**src/rtl/mips_multicycle_ctrl_pkg.sv**
```systemverilog
// ============================================================================
// mips_mc_pkg : state encodings, opcode/funct and ALU-op constants
// Rev 1.0
// ============================================================================
`default_nettype none

package mips_mc_pkg;

  typedef enum logic [3:0] {
    ST_FETCH    = 4'd0,
    ST_DECODE   = 4'd1,
    ST_MEMADR   = 4'd2,
    ST_MEMRD    = 4'd3,
    ST_MEMWB    = 4'd4,
    ST_MEMWR    = 4'd5,
    ST_EXECUTE  = 4'd6,
    ST_ALUWB    = 4'd7,
    ST_BRANCH   = 4'd8,
    ST_ADDIEXEC = 4'd9,
    ST_ADDIWB   = 4'd10,
    ST_JUMP     = 4'd11,
    ST_BNE      = 4'd12
  } state_t;

  localparam logic [5:0] OP_RTYPE = 6'b000000;
  localparam logic [5:0] OP_LW    = 6'b100011;
  localparam logic [5:0] OP_SW    = 6'b101011;
  localparam logic [5:0] OP_BEQ   = 6'b000100;
  localparam logic [5:0] OP_BNE   = 6'b000101;
  localparam logic [5:0] OP_ADDI  = 6'b001000;
  localparam logic [5:0] OP_J     = 6'b000010;

  localparam logic [5:0] FN_ADD = 6'b100000;
  localparam logic [5:0] FN_SUB = 6'b100010;
  localparam logic [5:0] FN_AND = 6'b100100;
  localparam logic [5:0] FN_OR  = 6'b100101;
  localparam logic [5:0] FN_SLT = 6'b101010;

  localparam logic [1:0] ALUOP_ADD   = 2'b00;
  localparam logic [1:0] ALUOP_SUB   = 2'b01;
  localparam logic [1:0] ALUOP_FUNCT = 2'b10;

  localparam logic [2:0] ALUC_ADD = 3'b010;
  localparam logic [2:0] ALUC_SUB = 3'b110;
  localparam logic [2:0] ALUC_AND = 3'b000;
  localparam logic [2:0] ALUC_OR  = 3'b001;
  localparam logic [2:0] ALUC_SLT = 3'b111;

endpackage

`default_nettype wire

```
**src/rtl/mips_multicycle_ctrl_if.sv**
```systemverilog
// ============================================================================
// mips_multicycle_ctrl_if : controller <-> datapath signal bundle
// Rev 1.0
// ============================================================================
`default_nettype none

interface mips_multicycle_ctrl_if #(
  parameter int ALUCTRL_W = 3
);
  logic [5:0]           op;
  logic [5:0]           funct;
  logic                 zero;
  logic                 mem_ready;
  logic                 pcen;
  logic                 irwrite;
  logic                 regwrite;
  logic                 memwrite;
  logic                 iord;
  logic                 alusrca;
  logic                 regdst;
  logic                 memtoreg;
  logic [1:0]           alusrcb;
  logic [1:0]           pcsrc;
  logic [ALUCTRL_W-1:0] alucontrol;
  logic                 illegal_op;
  logic                 mem_timeout;
  logic [3:0]           state_dbg;

  modport master (
    input  op, funct, zero, mem_ready,
    output pcen, irwrite, regwrite, memwrite, iord, alusrca, regdst, memtoreg,
           alusrcb, pcsrc, alucontrol, illegal_op, mem_timeout, state_dbg
  );

  modport slave (
    output op, funct, zero, mem_ready,
    input  pcen, irwrite, regwrite, memwrite, iord, alusrca, regdst, memtoreg,
           alusrcb, pcsrc, alucontrol, illegal_op, mem_timeout, state_dbg
  );
endinterface

`default_nettype wire

```
**src/rtl/mips_multicycle_ctrl_aludec.sv**
```systemverilog
// ============================================================================
// mc_aludec : combinational ALU decoder (aluop, funct -> alucontrol)
// Rev 1.0
// ============================================================================
`default_nettype none

import mips_mc_pkg::*;

module mc_aludec (
  input  logic [1:0] aluop,
  input  logic [5:0] funct,
  output logic [2:0] alucontrol
);

  always_comb begin
    alucontrol = ALUC_ADD;
    case (aluop)
      ALUOP_SUB:   alucontrol = ALUC_SUB;
      ALUOP_FUNCT: begin
        case (funct)
          FN_SUB:  alucontrol = ALUC_SUB;
          FN_AND:  alucontrol = ALUC_AND;
          FN_OR:   alucontrol = ALUC_OR;
          FN_SLT:  alucontrol = ALUC_SLT;
          default: alucontrol = ALUC_ADD;
        endcase
      end
      default:     alucontrol = ALUC_ADD;
    endcase
  end

endmodule

`default_nettype wire

```
**src/rtl/mips_multicycle_ctrl.sv**
```systemverilog
// ============================================================================
// mips_multicycle_ctrl : multicycle MIPS control FSM with mem-ready stall
// timeout and illegal-opcode detection. Optional BNE support: MC_BNE_EN.
// Rev 1.0
// ============================================================================
`default_nettype none

import mips_mc_pkg::*;

module mips_multicycle_ctrl #(
  parameter int ALUCTRL_W = 3,
  parameter int STALL_MAX = 15
) (
  input  logic                  clk,
  input  logic                  reset,
  mips_multicycle_ctrl_if.master bus
);

  localparam logic [7:0] STALL_LAST = 8'(STALL_MAX - 1);

  state_t     state_q, state_d;
  logic [7:0] stall_cnt_q, stall_cnt_d;
  logic       illegal_q, illegal_d;

  logic       waiting, timeout;
  logic       pcwrite, branch, branch_cond;
  logic       irwrite, regwrite, memwrite, iord, alusrca, regdst, memtoreg;
  logic [1:0] alusrcb, pcsrc, aluop;
  logic [2:0] aluc3;

  assign waiting = (state_q inside {ST_FETCH, ST_MEMRD, ST_MEMWR}) && !bus.mem_ready;
  assign timeout = waiting && (stall_cnt_q == STALL_LAST);

  always_ff @(posedge clk or negedge reset) begin
    if (!reset) begin
      state_q     <= ST_FETCH;
      stall_cnt_q <= 8'd0;
      illegal_q   <= 1'b0;
    end else begin
      state_q     <= state_d;
      stall_cnt_q <= stall_cnt_d;
      illegal_q   <= illegal_d;
    end
  end

  always_comb begin
    state_d   = state_q;
    illegal_d = 1'b0;
    case (state_q)
      // The FETCH cycle that reports an illegal opcode issues no fetch, so hold here.
      ST_FETCH:    if (!timeout && !illegal_q && bus.mem_ready) state_d = ST_DECODE;
      ST_DECODE: begin
        case (bus.op)
          OP_LW, OP_SW: state_d = ST_MEMADR;
          OP_RTYPE:     state_d = ST_EXECUTE;
          OP_BEQ:       state_d = ST_BRANCH;
          OP_ADDI:      state_d = ST_ADDIEXEC;
          OP_J:         state_d = ST_JUMP;
`ifdef MC_BNE_EN
          OP_BNE:       state_d = ST_BNE;
`endif
          default: begin
            state_d   = ST_FETCH;
            illegal_d = 1'b1;
          end
        endcase
      end
      ST_MEMADR: begin
        if (bus.op == OP_LW)      state_d = ST_MEMRD;
        else if (bus.op == OP_SW) state_d = ST_MEMWR;
        else                      state_d = ST_FETCH;
      end
      ST_MEMRD: begin
        if (timeout)            state_d = ST_FETCH;
        else if (bus.mem_ready) state_d = ST_MEMWB;
      end
      ST_MEMWR:    if (timeout || bus.mem_ready) state_d = ST_FETCH;
      ST_EXECUTE:  state_d = ST_ALUWB;
      ST_ADDIEXEC: state_d = ST_ADDIWB;
      default:     state_d = ST_FETCH;
    endcase

    stall_cnt_d = (waiting && !timeout && (state_d == state_q)) ? stall_cnt_q + 8'd1 : 8'd0;
  end

  always_comb begin
    pcwrite     = 1'b0;
    branch      = 1'b0;
    branch_cond = 1'b0;
    irwrite     = 1'b0;
    regwrite    = 1'b0;
    memwrite    = 1'b0;
    iord        = 1'b0;
    alusrca     = 1'b0;
    regdst      = 1'b0;
    memtoreg    = 1'b0;
    alusrcb     = 2'b00;
    pcsrc       = 2'b00;
    aluop       = ALUOP_ADD;
    case (state_q)
      ST_FETCH: begin
        alusrcb = 2'b01;
        irwrite = bus.mem_ready && !illegal_q;
        pcwrite = bus.mem_ready && !illegal_q;
      end
      ST_DECODE:   alusrcb = 2'b11;
      ST_MEMADR: begin
        alusrca = 1'b1;
        alusrcb = 2'b10;
      end
      ST_MEMRD:    iord = 1'b1;
      ST_MEMWB: begin
        memtoreg = 1'b1;
        regwrite = 1'b1;
      end
      ST_MEMWR: begin
        iord     = 1'b1;
        memwrite = !timeout;
      end
      ST_EXECUTE: begin
        alusrca = 1'b1;
        aluop   = ALUOP_FUNCT;
      end
      ST_ALUWB: begin
        regdst   = 1'b1;
        regwrite = 1'b1;
      end
      ST_BRANCH, ST_BNE: begin
        alusrca     = 1'b1;
        aluop       = ALUOP_SUB;
        branch      = 1'b1;
        pcsrc       = 2'b01;
        branch_cond = (state_q == ST_BNE) ? !bus.zero : bus.zero;
      end
      ST_ADDIEXEC: begin
        alusrca = 1'b1;
        alusrcb = 2'b10;
      end
      ST_ADDIWB:   regwrite = 1'b1;
      ST_JUMP: begin
        pcsrc   = 2'b10;
        pcwrite = 1'b1;
      end
      default: ;
    endcase
  end

  mc_aludec u_aludec (
    .aluop      (aluop),
    .funct      (bus.funct),
    .alucontrol (aluc3)
  );

  always_comb begin
    bus.alucontrol      = '0;
    bus.alucontrol[2:0] = aluc3;
  end

  // Gating by the raw reset input makes enables drop without waiting for a clock.
  assign bus.pcen        = reset & (pcwrite | (branch & branch_cond));
  assign bus.irwrite     = reset & irwrite;
  assign bus.regwrite    = reset & regwrite;
  assign bus.memwrite    = reset & memwrite;
  assign bus.iord        = reset & iord;
  assign bus.alusrca     = reset & alusrca;
  assign bus.regdst      = reset & regdst;
  assign bus.memtoreg    = reset & memtoreg;
  assign bus.alusrcb     = reset ? alusrcb : 2'b00;
  assign bus.pcsrc       = reset ? pcsrc : 2'b00;
  assign bus.illegal_op  = reset & illegal_q;
  assign bus.mem_timeout = reset & timeout;
  assign bus.state_dbg   = state_q;

endmodule

`default_nettype wire

```
**src/flat_wrapper.sv**
```systemverilog
// flat-port wrapper written by rule: the top's interface ports become plain ports
module mips_multicycle_ctrl_flat 
#(
  parameter int ALUCTRL_W = 3,
  parameter int STALL_MAX = 15
)
  (clk, reset, bus_op, bus_funct, bus_zero, bus_mem_ready, bus_pcen, bus_irwrite, bus_regwrite, bus_memwrite, bus_iord, bus_alusrca, bus_regdst, bus_memtoreg, bus_alusrcb, bus_pcsrc, bus_alucontrol, bus_illegal_op, bus_mem_timeout, bus_state_dbg);
  mips_multicycle_ctrl_if #(.ALUCTRL_W(ALUCTRL_W)) bus_i ();
  input  logic clk;
  input  logic reset;
  input wire logic [$bits(bus_i.op)-1:0] bus_op;
  input wire logic [$bits(bus_i.funct)-1:0] bus_funct;
  input wire logic [$bits(bus_i.zero)-1:0] bus_zero;
  input wire logic [$bits(bus_i.mem_ready)-1:0] bus_mem_ready;
  output wire logic [$bits(bus_i.pcen)-1:0] bus_pcen;
  output wire logic [$bits(bus_i.irwrite)-1:0] bus_irwrite;
  output wire logic [$bits(bus_i.regwrite)-1:0] bus_regwrite;
  output wire logic [$bits(bus_i.memwrite)-1:0] bus_memwrite;
  output wire logic [$bits(bus_i.iord)-1:0] bus_iord;
  output wire logic [$bits(bus_i.alusrca)-1:0] bus_alusrca;
  output wire logic [$bits(bus_i.regdst)-1:0] bus_regdst;
  output wire logic [$bits(bus_i.memtoreg)-1:0] bus_memtoreg;
  output wire logic [$bits(bus_i.alusrcb)-1:0] bus_alusrcb;
  output wire logic [$bits(bus_i.pcsrc)-1:0] bus_pcsrc;
  output wire logic [$bits(bus_i.alucontrol)-1:0] bus_alucontrol;
  output wire logic [$bits(bus_i.illegal_op)-1:0] bus_illegal_op;
  output wire logic [$bits(bus_i.mem_timeout)-1:0] bus_mem_timeout;
  output wire logic [$bits(bus_i.state_dbg)-1:0] bus_state_dbg;
  assign bus_i.op = bus_op;
  assign bus_i.funct = bus_funct;
  assign bus_i.zero = bus_zero;
  assign bus_i.mem_ready = bus_mem_ready;
  assign bus_pcen = bus_i.pcen;
  assign bus_irwrite = bus_i.irwrite;
  assign bus_regwrite = bus_i.regwrite;
  assign bus_memwrite = bus_i.memwrite;
  assign bus_iord = bus_i.iord;
  assign bus_alusrca = bus_i.alusrca;
  assign bus_regdst = bus_i.regdst;
  assign bus_memtoreg = bus_i.memtoreg;
  assign bus_alusrcb = bus_i.alusrcb;
  assign bus_pcsrc = bus_i.pcsrc;
  assign bus_alucontrol = bus_i.alucontrol;
  assign bus_illegal_op = bus_i.illegal_op;
  assign bus_mem_timeout = bus_i.mem_timeout;
  assign bus_state_dbg = bus_i.state_dbg;
  mips_multicycle_ctrl #(.ALUCTRL_W(ALUCTRL_W), .STALL_MAX(STALL_MAX)) u_core (.clk(clk), .reset(reset), .bus(bus_i));
endmodule
```
**config.mk**
```make
export PLATFORM = asap7
export DESIGN_NAME = mips_multicycle_ctrl_flat
export DESIGN_NICKNAME = d
export VERILOG_FILES = /design/src/rtl/mips_multicycle_ctrl_pkg.sv /design/src/rtl/mips_multicycle_ctrl_if.sv /design/src/rtl/mips_multicycle_ctrl_aludec.sv /design/src/rtl/mips_multicycle_ctrl.sv /design/src/flat_wrapper.sv
export SDC_FILE = /design/constraint.sdc
export NUM_CORES = 1
export LEC_CHECK = 0
export ABC_CLOCK_PERIOD_IN_PS = 335
export BUFFER_PORTS_ARGS = -buffer_cell BUFx2_ASAP7_75t_R
export CORE_MARGIN = 0.5
export CORE_UTILIZATION = 47
export CORNER = BC
export CTS_CLUSTER_SIZE = 28
export DETAILED_ROUTE_END_ITERATION = 8
export PLACE_DENSITY = 0.71
export SLEW_MARGIN = 25
export SYNTH_ARGS = -nofsm -noshare
export SYNTH_HDL_FRONTEND = slang
export SYNTH_SLANG_ARGS = --single-unit
```
**constraint.sdc**
```tcl
# times in ps, capacitances in fF
create_clock -name clk -period 335 [get_ports clk]
set_clock_uncertainty 5 [all_clocks]
set_input_delay 67 -clock clk [delete_from_list [all_inputs] [get_ports clk]]
set_output_delay 67 -clock clk [all_outputs]
set_load 10 [all_outputs]
```
==> impl_metrics.ini, run 1 <==
[outcome]
status = completed

[power]
leakagePower_nw = 11.9
peakVddDrop_uv = 4850
clkPwrFrac_pct = 29.3
combPwrFrac_pct = 41.2
sw_frac_of_total_pct = 40.5
netSwitchingPower_uw = 71.3
internal-power_uw = 105
power_density_nw_per_um2 = 8450
p_seq_share_pct = 29.5

[global_route]
grt_util_m2_pct = 18.9
overflow = 0
grt_use_m3_pct = 19.0
first_global_vias = 1416
grt_pass1_wl_um = 570
m4_usage_pct = 2.17
track_usage_pct = 8.98
grt.busiest_layer = M3
grt_max_degree = 27

[critical_path]
worst_r2r_path_depth = 5
reg2reg_to = u_core.bus.state_dbg[0]$_DFF_PN0_
cp.buffers_inverters = 1
start_kind = flop
rrSetupSlack_ps = 124
cpPeakStageDelay_ps = 73
rr_startpoint = u_core.bus.state_dbg[0]$_DFF_PN0_
slowest_stage = DFFASRHQNx1
crit_required_ps = 263
arrival_ps = 231
critPathMaxFanout = 12
critPathTopFamily = flip-flops
worst_setup_path_end_kind = output port
path_class = flop to output port
path_cells = XOR2x2 > OR4x1 > AO21x2 > AND3x1 > BUFx2

[floorplanning]
die_h_um = 6.88
rows = 21
die_area_um2 = 47.4
die_x_um = 6.88
coreArea_um2 = 33.1
ios = 37
initial_core_util_pct = 49.2

[routing]
drc = 0
vias = 1418
viasPerCell = 6.36
m3_length_um = 175
firstDrtPassIters = 2
drt-m2-wl_um = 120
wl_m4_um = 29
wl_per_cell_um = 1.53
antenna_left = 0
finalWirelength_um = 341
drtIter0Drc = 22

[cts]
post-cts-setup-buffers = 0
clock_path_buffers = 2
cts_sinks = 13
cts_made_buffers = 3
clkTransAtPathRegs_ps = 18
clkLatencyLatePin_ps = 31
cts_tree = done
hold_buffers = 0
cts_resized = 0
cts_root_buf = BUFx2
htree_levels = 1

[final_layout]
layout-drive-gt1-share_pct = 39.8
design_area_um2 = 20.8
seqCellArea_um2 = 4.93
syn_to_final_growth_pct = 28.0
finalNetCount = 198
diodes = 0
fin_util_pct = 63.0
multiInputGateArea_um2 = 10.0
nFillCells = 203

[logic_synthesis]
synth_top_cells_by_count = AND3x1 (23), DFFASRHQNx1 (13), INVx1 (12), AND2x2 (8), AND4x1 (8)
synth_cell_types = 32
synth.most_common_cell = AND3x1
ys_seq_area_share_pct = 30.3
ys_seq_elements = 13
synth_warnings = 1
synth_area_per_cell_um2 = 0.123
synth_area_um2 = 16.3
synth_flop_cell = DFFASRHQNx1
synth.area.top_cells = DFFASRHQNx1 (30%), AND3x1 (12%), AND4x1 (5.0%)
async_flop_share_pct = 100
yosys.area.top_type = DFFASRHQNx1
synthCells = 132
yosysTopAreaCellShare_pct = 30.3

[min_path]
hp-class = input pin to asynchronous set/reset pin

[sta]
hold_viol = 0
fin_hold_ws_ps = 38.3
fin_tns_setup_ps = 0
slew_headroom_pct = 76.3
slew_viol_final = 0
period_needed_ps = 303
setup_violations = 0
rsz0062_at_grt = false
finalCritPeriodShare_pct = 90.4
tightest_slew_ps = 75.9
max_freq_mhz = 3300

[placed_design]
dpl-instance-area_um2 = 20.4
dpl.hpwl_um = 261
numPortBuffers = 36
gp_congestion = 0.523

[flow_run]
drv_cap = 0
metal layers:
metal  part of all wire, %  up-vias
M2                      35      752
M1                       -      559
M7                       0        -
M6                       0        0
M3                      51       81
M4                     8.5       26
M5                     4.7        0
cell type report:
| cell class | instances | area share [%] |
|---|---|---|
| multi-input combinational | 96 | 48.0 |
| clock buffer | 4 | 2.17 |
| tap | 42 | 5.88 |
| inverter | 16 | 3.71 |
| sequential | 13 | 23.7 |
| tie | 13 | 2.73 |
| timing repair buffer | 39 | 13.9 |
power groups by stage:
stage          combinational [mW]  clock (mW)  sequential (mW)
6_report                   0.0726      0.0516           0.0519
5_1_grt                    0.0752      0.0538           0.0524
4_1_cts                    0.0726      0.0524           0.0519
3_5_place_dp               0.0724           0           0.0530
3_3_place_gp               0.0719           0           0.0529
2_1_floorplan              0.0616           0           0.0491
metrics by stage:
step                instances  worst slack, ps  power, mW
global route              223             26.4      0.181
finish                    223             32.1      0.176
global placement          219             71.2      0.125
CTS                       223             32.5      0.177
detailed placement        219             69.4      0.125
floorplan                 144             70.7      0.111
worst max-delay path by stage:
stage | from | endpoint | slack, ps | cells past startpoint
2_1_floorplan | u_core.bus.state_dbg[1]$_DFF_PN0_ | bus_pcen | 71 | 4
3_3_place_gp | u_core.bus.state_dbg[0]$_DFF_PN0_ | bus_memwrite | 71 | 5
3_5_place_dp | u_core.bus.state_dbg[0]$_DFF_PN0_ | bus_memwrite | 69 | 5
4_1_cts | u_core.bus.state_dbg[0]$_DFF_PN0_ | bus_memwrite | 32 | 5
5_1_grt | u_core.bus.state_dbg[0]$_DFF_PN0_ | bus_memwrite | 26 | 5
6_report | u_core.bus.state_dbg[0]$_DFF_PN0_ | bus_memwrite | 32 | 5
state kept, by name (all words and copies together), names as in the netlist:
signal / flops
u_core.illegal_q: 1
u_core.stall_cnt_q: 8
u_core.bus.state_dbg: 4
layout by cell type (no fill, tap or decap), types with 2 or more instances in the layout:
cell type    netlist  final
AND2x2             8      8
AND3x1            23     23
AND4x1             8      8
AND5x1             3      3
AO21x1             5      5
BUFx2              4     39
BUFx3              1      3
DFFASRHQNx1       13     13
INVx1             12     12
INVx2              3      3
NAND2x1            7      7
NOR2x1             4      4
OA21x2             2      2
OAI21x1            3      3
OR2x2              2      2
OR3x1              5      5
OR4x1              3      3
OR5x1              5      5
TIEHIx1            1     13
XNOR2x2            4      4
XOR2x2             5      5
cell families after synthesis:
logic type | after synthesis | synth area share, %
other | 1 | 0.269
flip-flops | 13 | 30.3
AND/OR/NAND/NOR | 70 | 40.6
XOR/XNOR | 9 | 8.87
buffers and inverters | 22 | 7.97
AO/OA/AOI/OAI | 17 | 12.0
Power figures use the tool's default switching activity.
==> run 2: changes to the inputs <==
--- a/config.mk
+++ b/config.mk
@@ -5,6 +5,7 @@
 export SDC_FILE = /design/constraint.sdc
 export NUM_CORES = 1
 export LEC_CHECK = 0
+export ABC_AREA = 1
 export ABC_CLOCK_PERIOD_IN_PS = 335
 export BUFFER_PORTS_ARGS = -buffer_cell BUFx2_ASAP7_75t_R
 export CORE_MARGIN = 0.5
@@ -12,7 +13,8 @@
 export CORNER = BC
 export CTS_CLUSTER_SIZE = 28
 export DETAILED_ROUTE_END_ITERATION = 8
-export PLACE_DENSITY = 0.71
+export MAX_ROUTING_LAYER = M5
+export PLACE_DENSITY = 0.7
 export SLEW_MARGIN = 25
 export SYNTH_ARGS = -nofsm -noshare
 export SYNTH_HDL_FRONTEND = slang
==> run 2 against run 1 <==
Wire length is 0.29% lower. Setup slack improved by 7.3 ps. Synthesized cell count rose by 20%. Clock power fell by 33%. Maximum frequency is 2.5% higher. Sequential share of layout area fell by 2.7 points. Largest cell class unchanged.
==> impl_metrics.ini, run 2 <==
[outcome]
status = completed

[min_path]
hp-class = input pin to asynchronous set/reset pin

[logic_synthesis]
synth.most_common_cell = NOR2x1
synth_flop_cell = DFFASRHQNx1
async_flop_share_pct = 100
synth_area_per_cell_um2 = 0.118
ys_seq_area_share_pct = 26.3
synth_warnings = 1
ys_seq_elements = 13
yosys.area.top_type = DFFASRHQNx1
synthCells = 159
synth_cell_types = 24
synth.area.top_cells = DFFASRHQNx1 (26%), NOR2x1 (14%), NAND2x1 (8.9%)
yosysTopAreaCellShare_pct = 26.3
synth_area_um2 = 18.8
synth_top_cells_by_count = NOR2x1 (31), INVx1 (22), NAND2x1 (19), DFFASRHQNx1 (13)

[sta]
slew_headroom_pct = 77.7
max_freq_mhz = 3380
period_needed_ps = 296
setup_violations = 0
fin_tns_setup_ps = 0
fin_hold_ws_ps = 37.4
setup_ws_ps = 39.4
hold_viol = 0
slew_viol_final = 0
rsz0062_at_grt = false
tightest_slew_ps = 71.4
finalCritPeriodShare_pct = 88.2

[final_layout]
finalNetCount = 227
largest_register = u_core.stall_cnt_q
syn_to_final_growth_pct = 25.1
nFillCells = 229
layout.cells.non_filler = 256
diodes = 0
final_common_cell = BUFx2
largest_reg_flops = 8
final_cell_mix = BUFx2 (40), NOR2x1 (31), INVx1 (22)
layout-drive-gt1-share_pct = 31.4

[power]
peakVddDrop_uv = 2370
leakagePower_nw = 12.7
power_density_nw_per_um2 = 7210
internal-power_uw = 85.7
p_seq_share_pct = 29.9
combPwrFrac_pct = 49.7
p_total_uw = 169
clkPwrFrac_pct = 20.4
netSwitchingPower_uw = 83.6
sw_frac_of_total_pct = 49.4

[routing]
drc = 0
drtIter0Drc = 15
firstDrtPassIters = 3
wl_per_cell_um = 1.33
m3_length_um = 177
finalWirelength_um = 340
viasPerCell = 5.55
antenna_left = 0
wl_m4_um = 24
vias = 1420
drt-m2-wl_um = 116

[floorplanning]
rows = 23
coreArea_um2 = 38.9
initial_core_util_pct = 48.2
die_area_um2 = 53.6
ios = 37
die_h_um = 7.32
die_x_um = 7.32

[cts]
cts_root_buf = BUFx2
post-cts-setup-buffers = 0
clock_path_buffers = 2
clkTransAtPathRegs_ps = 17
clkLatencyLatePin_ps = 30
cts_tree = done
htree_levels = 1
cts_sinks = 13
cts_resized = 0
cts_made_buffers = 3
hold_buffers = 0

[critical_path]
critPathMaxFanout = 6
crit_required_ps = 263
arrival_ps = 224
start_kind = flop
worst_setup_path_end_kind = output port
path_class = flop to output port

[placed_design]
placedCellCount = 252
numPortBuffers = 36
dpl.hpwl_um = 299
place_ws_ps = 75.7
gp_congestion = 0.507

[global_route]
track_usage_pct = 11.7
overflow = 0
grt_pass1_wl_um = 595
grt_max_degree = 25
first_global_vias = 1482

[flow_run]
drv_cap = 0
-- run 2: cell types whose count changed after synthesis, moves of 4 or more --
| cell | previous run | this run |
|---|---|---|
| NAND3x1 | 0 | 6 |
| NOR2x2 | 0 | 4 |
| AND4x1 | 8 | 3 |
| NAND2x1 | 7 | 19 |
| INVx1 | 12 | 22 |
| NOR2x1 | 4 | 31 |
| OR3x1 | 5 | 0 |
| AOI21x1 | 0 | 10 |
| AND3x1 | 23 | 10 |
-- run 2: area by class of cell --
type / instances / area (um2) / share of cell area [%]
Clock buffer: 4 / 0.292 / 1.24
Tap cell: 46 / 1.34 / 5.71
Timing Repair Buffer: 36 / 2.62 / 11.2
Multi-Input combinational cell: 118 / 12.5 / 53.2
Tie cell: 13 / 0.569 / 2.42
Inverter: 26 / 1.22 / 5.22
Sequential cell: 13 / 4.93 / 21.0
-- run 2: logic make-up (layout without fill, tap and decap cells) --
family / count (synthesis) / in the layout / synth area share (%)
DFF: 13 / 13 / 26.3
other: 1 / 13 / 0.233
AOI/OAI and AO/OA: 21 / 21 / 12.6
and+or+nand+nor: 90 / 90 / 48.0
buffers and inverters: 27 / 66 / 6.92
xor gates and xnor gates: 7 / 7 / 5.98
-- run 2: worst paths after layout --
path                                                     endpoint  cells past startpoint                              start  slack, ps
max in group asynchronous         u_core.stall_cnt_q[2]$_DFF_PN0_                      1                              reset        271
worst min register to register    u_core.stall_cnt_q[0]$_DFF_PN0_                      1    u_core.stall_cnt_q[0]$_DFF_PN0_         51
worst max-delay path                              bus_mem_timeout                      7  u_core.bus.state_dbg[1]$_DFF_PN0_         39
min in group clk                  u_core.stall_cnt_q[0]$_DFF_PN0_                      1    u_core.stall_cnt_q[0]$_DFF_PN0_         51
worst min-delay path              u_core.stall_cnt_q[1]$_DFF_PN0_                      1                              reset         37
worst max register to register  u_core.bus.state_dbg[2]$_DFF_PN0_                      6  u_core.bus.state_dbg[3]$_DFF_PN0_        137
-- run 2: power by group through the flow --
stage	combinational [mW]	sequential, mW	clock (mW)
2_1_floorplan	0.0683	0.0508	0
3_3_place_gp	0.0836	0.0514	0
3_5_place_dp	0.0844	0.0517	0
4_1_cts	0.0846	0.0506	0.0356
5_1_grt	0.0873	0.0510	0.0378
6_report	0.0842	0.0506	0.0346
-- run 2: worst max-delay path, cell delays in order, from the launching register on --
cell and delay (ps):
DFFASRHQNx1 66, NOR2x2 17, INVx2 13, NOR2x2 13, NOR2x2 13, AOI21x1 21, AND3x1 22, BUFx2 26
-- run 2: per-layer routing --
layer	vias up	GRT usage (%)	part of all wire [%]
M7	-	-	0
M6	0	-	0
M5	0	3.57	6.2
M4	28	2.95	7.1
M3	65	19.8	52
M2	733	17.3	34
M1	594	-	-
-- run 2: stage by stage --
step | area [um2] | util [%]
final | 23.5 | 60.3
after global routing | 23.5 | 60.3
after CTS | 23.5 | 60.3
after detailed placement | 23.2 | 59.6
after global placement | 23.2 | 59.6
after floorplan | 19.3 | -
==> run 3: changes to the inputs <==
--- a/config.mk
+++ b/config.mk
@@ -7,14 +7,14 @@
 export LEC_CHECK = 0
 export ABC_AREA = 1
 export ABC_CLOCK_PERIOD_IN_PS = 335
-export BUFFER_PORTS_ARGS = -buffer_cell BUFx2_ASAP7_75t_R
 export CORE_MARGIN = 0.5
 export CORE_UTILIZATION = 47
 export CORNER = BC
 export CTS_CLUSTER_SIZE = 28
 export DETAILED_ROUTE_END_ITERATION = 8
+export DONT_BUFFER_PORTS = 1
 export MAX_ROUTING_LAYER = M5
-export PLACE_DENSITY = 0.7
+export PLACE_DENSITY = 0.61
 export SLEW_MARGIN = 25
 export SYNTH_ARGS = -nofsm -noshare
 export SYNTH_HDL_FRONTEND = slang
==> run 3 against run 2 <==
Cell count is 13% lower. Setup slack got worse by 16 ps. Via count decreased by 7.4%. Clock power barely moved. Wire length down 4.7%. Global-route usage fell by 0.67 points. Combinational power shrank 14%. Sequential share of layout area increased by 2.3 points. Non-clock buffer count down 33. Maximum frequency down 5.0%.
==> impl_metrics.ini, run 3 (same netlist as run 2, synthesis figures left out) <==
[routing]
vias = 1315
drc = 0
drtIter0Drc = 8
firstDrtPassIters = 2
wl_per_cell_um = 1.45
finalWirelength_um = 324
viasPerCell = 5.90
antenna_left = 0

[cts]
hold_buffers = 0
cts_root_buf = BUFx2
post-cts-setup-buffers = 0
cts_sinks = 13
cts_tree = done
cts_resized = 0
clkLatencyLatePin_ps = 31
cts_made_buffers = 3
clkTransAtPathRegs_ps = 17
htree_levels = 1
clock_path_buffers = 2

[final_layout]
syn_to_final_growth_pct = 12.5
fin_util_pct = 54.3
design_area_um2 = 21.1
largest_reg_flops = 8
final_common_cell = NOR2x1
largest_register = u_core.stall_cnt_q
diodes = 0
finalNetCount = 194
final_cell_mix = NOR2x1 (31), INVx1 (22), NAND2x1 (19)
layout-drive-gt1-share_pct = 18.6

[power]
netSwitchingPower_uw = 78.2
clkPwrFrac_pct = 21.9
combPwrFrac_pct = 46.1
leakagePower_nw = 10.9
internal-power_uw = 79.4
power_density_nw_per_um2 = 7470
p_seq_share_pct = 32.0
p_total_uw = 158
peakVddDrop_uv = 2400
sw_frac_of_total_pct = 49.6

[critical_path]
slowest_stage = DFFASRHQNx1
crit_top_cell = NOR2x2
reg2reg_to = u_core.stall_cnt_q[7]$_DFF_PN0_
arrival_ps = 239
rrSetupSlack_ps = 123
start_kind = flop
cpPeakStageDelay_ps = 64
worst_setup_path_end_kind = output port
path_cells = INVx3 > NAND2x2 > NOR2x2 > NOR2x2 > AOI21x1 > AND3x1
path_class = flop to output port
rr_startpoint = u_core.bus.state_dbg[0]$_DFF_PN0_
crit_required_ps = 263
worst_r2r_path_depth = 7
critPathMaxFanout = 5

[floorplanning]
ios = 37
initial_core_util_pct = 48.2
coreArea_um2 = 38.9
die_x_um = 7.32
die_area_um2 = 53.6
die_h_um = 7.32
rows = 23

[placed_design]
dpl-instance-area_um2 = 20.8
gp_congestion = 0.533
numPortBuffers = 0
dpl.hpwl_um = 282

[sta]
setup_violations = 0
hold_viol = 0
max_freq_mhz = 3210
finalCritPeriodShare_pct = 92.9
fin_tns_setup_ps = 0
slew_headroom_pct = 78.8
slew_viol_final = 0
tightest_slew_ps = 67.9
rsz0062_at_grt = false
period_needed_ps = 311

[global_route]
track_usage_pct = 11.1
first_global_vias = 1272
grt_pass1_wl_um = 552
grt_max_degree = 25
overflow = 0

[flow_run]
drv_cap = 0

[min_path]
hp-class = input pin to asynchronous set/reset pin

[outcome]
status = completed
==> run 3: cell types whose count changed in the layout (fill, tap and decap cells not counted) <==
cell and delta:
BUFx2 -36, BUFx3 +3
==> run 3: power groups by stage <==
stage	logic (mW)	clock network (mW)	registers, mW
finish	0.0727	0.0346	0.0504
global route	0.0755	0.0365	0.0509
CTS	0.0730	0.0350	0.0505
detailed placement	0.0728	0	0.0515
global placement	0.0726	0	0.0513
floorplan	0.0683	0	0.0508
==> run 3: critical path, delay by kind of cell (launching register included) <==
family | cells | cell delay (ps)
and+or+nand+nor | 4 | 93
DFF | 1 | 64
buffers and inverters | 1 | 27
AOI/OAI and AO/OA | 1 | 21
==> run 3: cell type report <==
cell class | instances | area [um2]
fill | 239 | 17.8
inverter | 26 | 1.22
multi-input combinational | 118 | 12.5
sequential | 13 | 4.93
tap | 46 | 1.34
tie | 13 | 0.569
clock buffer | 4 | 0.292
timing repair buffer | 3 | 0.262
==> run 3: metal layers <==
| layer | global-route usage (%) | up-vias | share of wire [%] | routed length [um] |
|---|---|---|---|---|
| M1 | - | 528 | - | - |
| M2 | 18.1 | 690 | 37 | 119 |
| M3 | 16.9 | 73 | 49 | 160 |
| M4 | 4.35 | 24 | 9.0 | 29 |
| M5 | 2.09 | 0 | 4.3 | 14 |
| M6 | - | 0 | 0 | 0 |
| M7 | - | - | 0 | 0 |
==> run 3: worst max-delay path by stage <==
| stage | to | cells after the start | start | slack (ps) |
|---|---|---|---|---|
| 2_1_floorplan | bus_regwrite | 5 | u_core.bus.state_dbg[2]$_DFF_PN0_ | 60 |
| 3_3_place_gp | bus_mem_timeout | 6 | u_core.bus.state_dbg[0]$_DFF_PN0_ | 61 |
| 3_5_place_dp | bus_mem_timeout | 6 | u_core.bus.state_dbg[0]$_DFF_PN0_ | 60 |
| 4_1_cts | bus_mem_timeout | 6 | u_core.bus.state_dbg[0]$_DFF_PN0_ | 24 |
| 5_1_grt | bus_mem_timeout | 6 | u_core.bus.state_dbg[0]$_DFF_PN0_ | 16 |
| 6_report | bus_mem_timeout | 6 | u_core.bus.state_dbg[0]$_DFF_PN0_ | 24 |
==> run 3: stage by stage <==
| step | hold WS (ps) | std cells | setup WS [ps] |
|---|---|---|---|
| after floorplan | 45.1 | 171 | 60.4 |
| after global placement | 45.4 | 219 | 61.5 |
| after detailed placement | 45.3 | 219 | 60.1 |
| after CTS | 10.6 | 223 | 24.4 |
| after global routing | 9.39 | 223 | 15.8 |
| final | 11.0 | 223 | 23.9 |
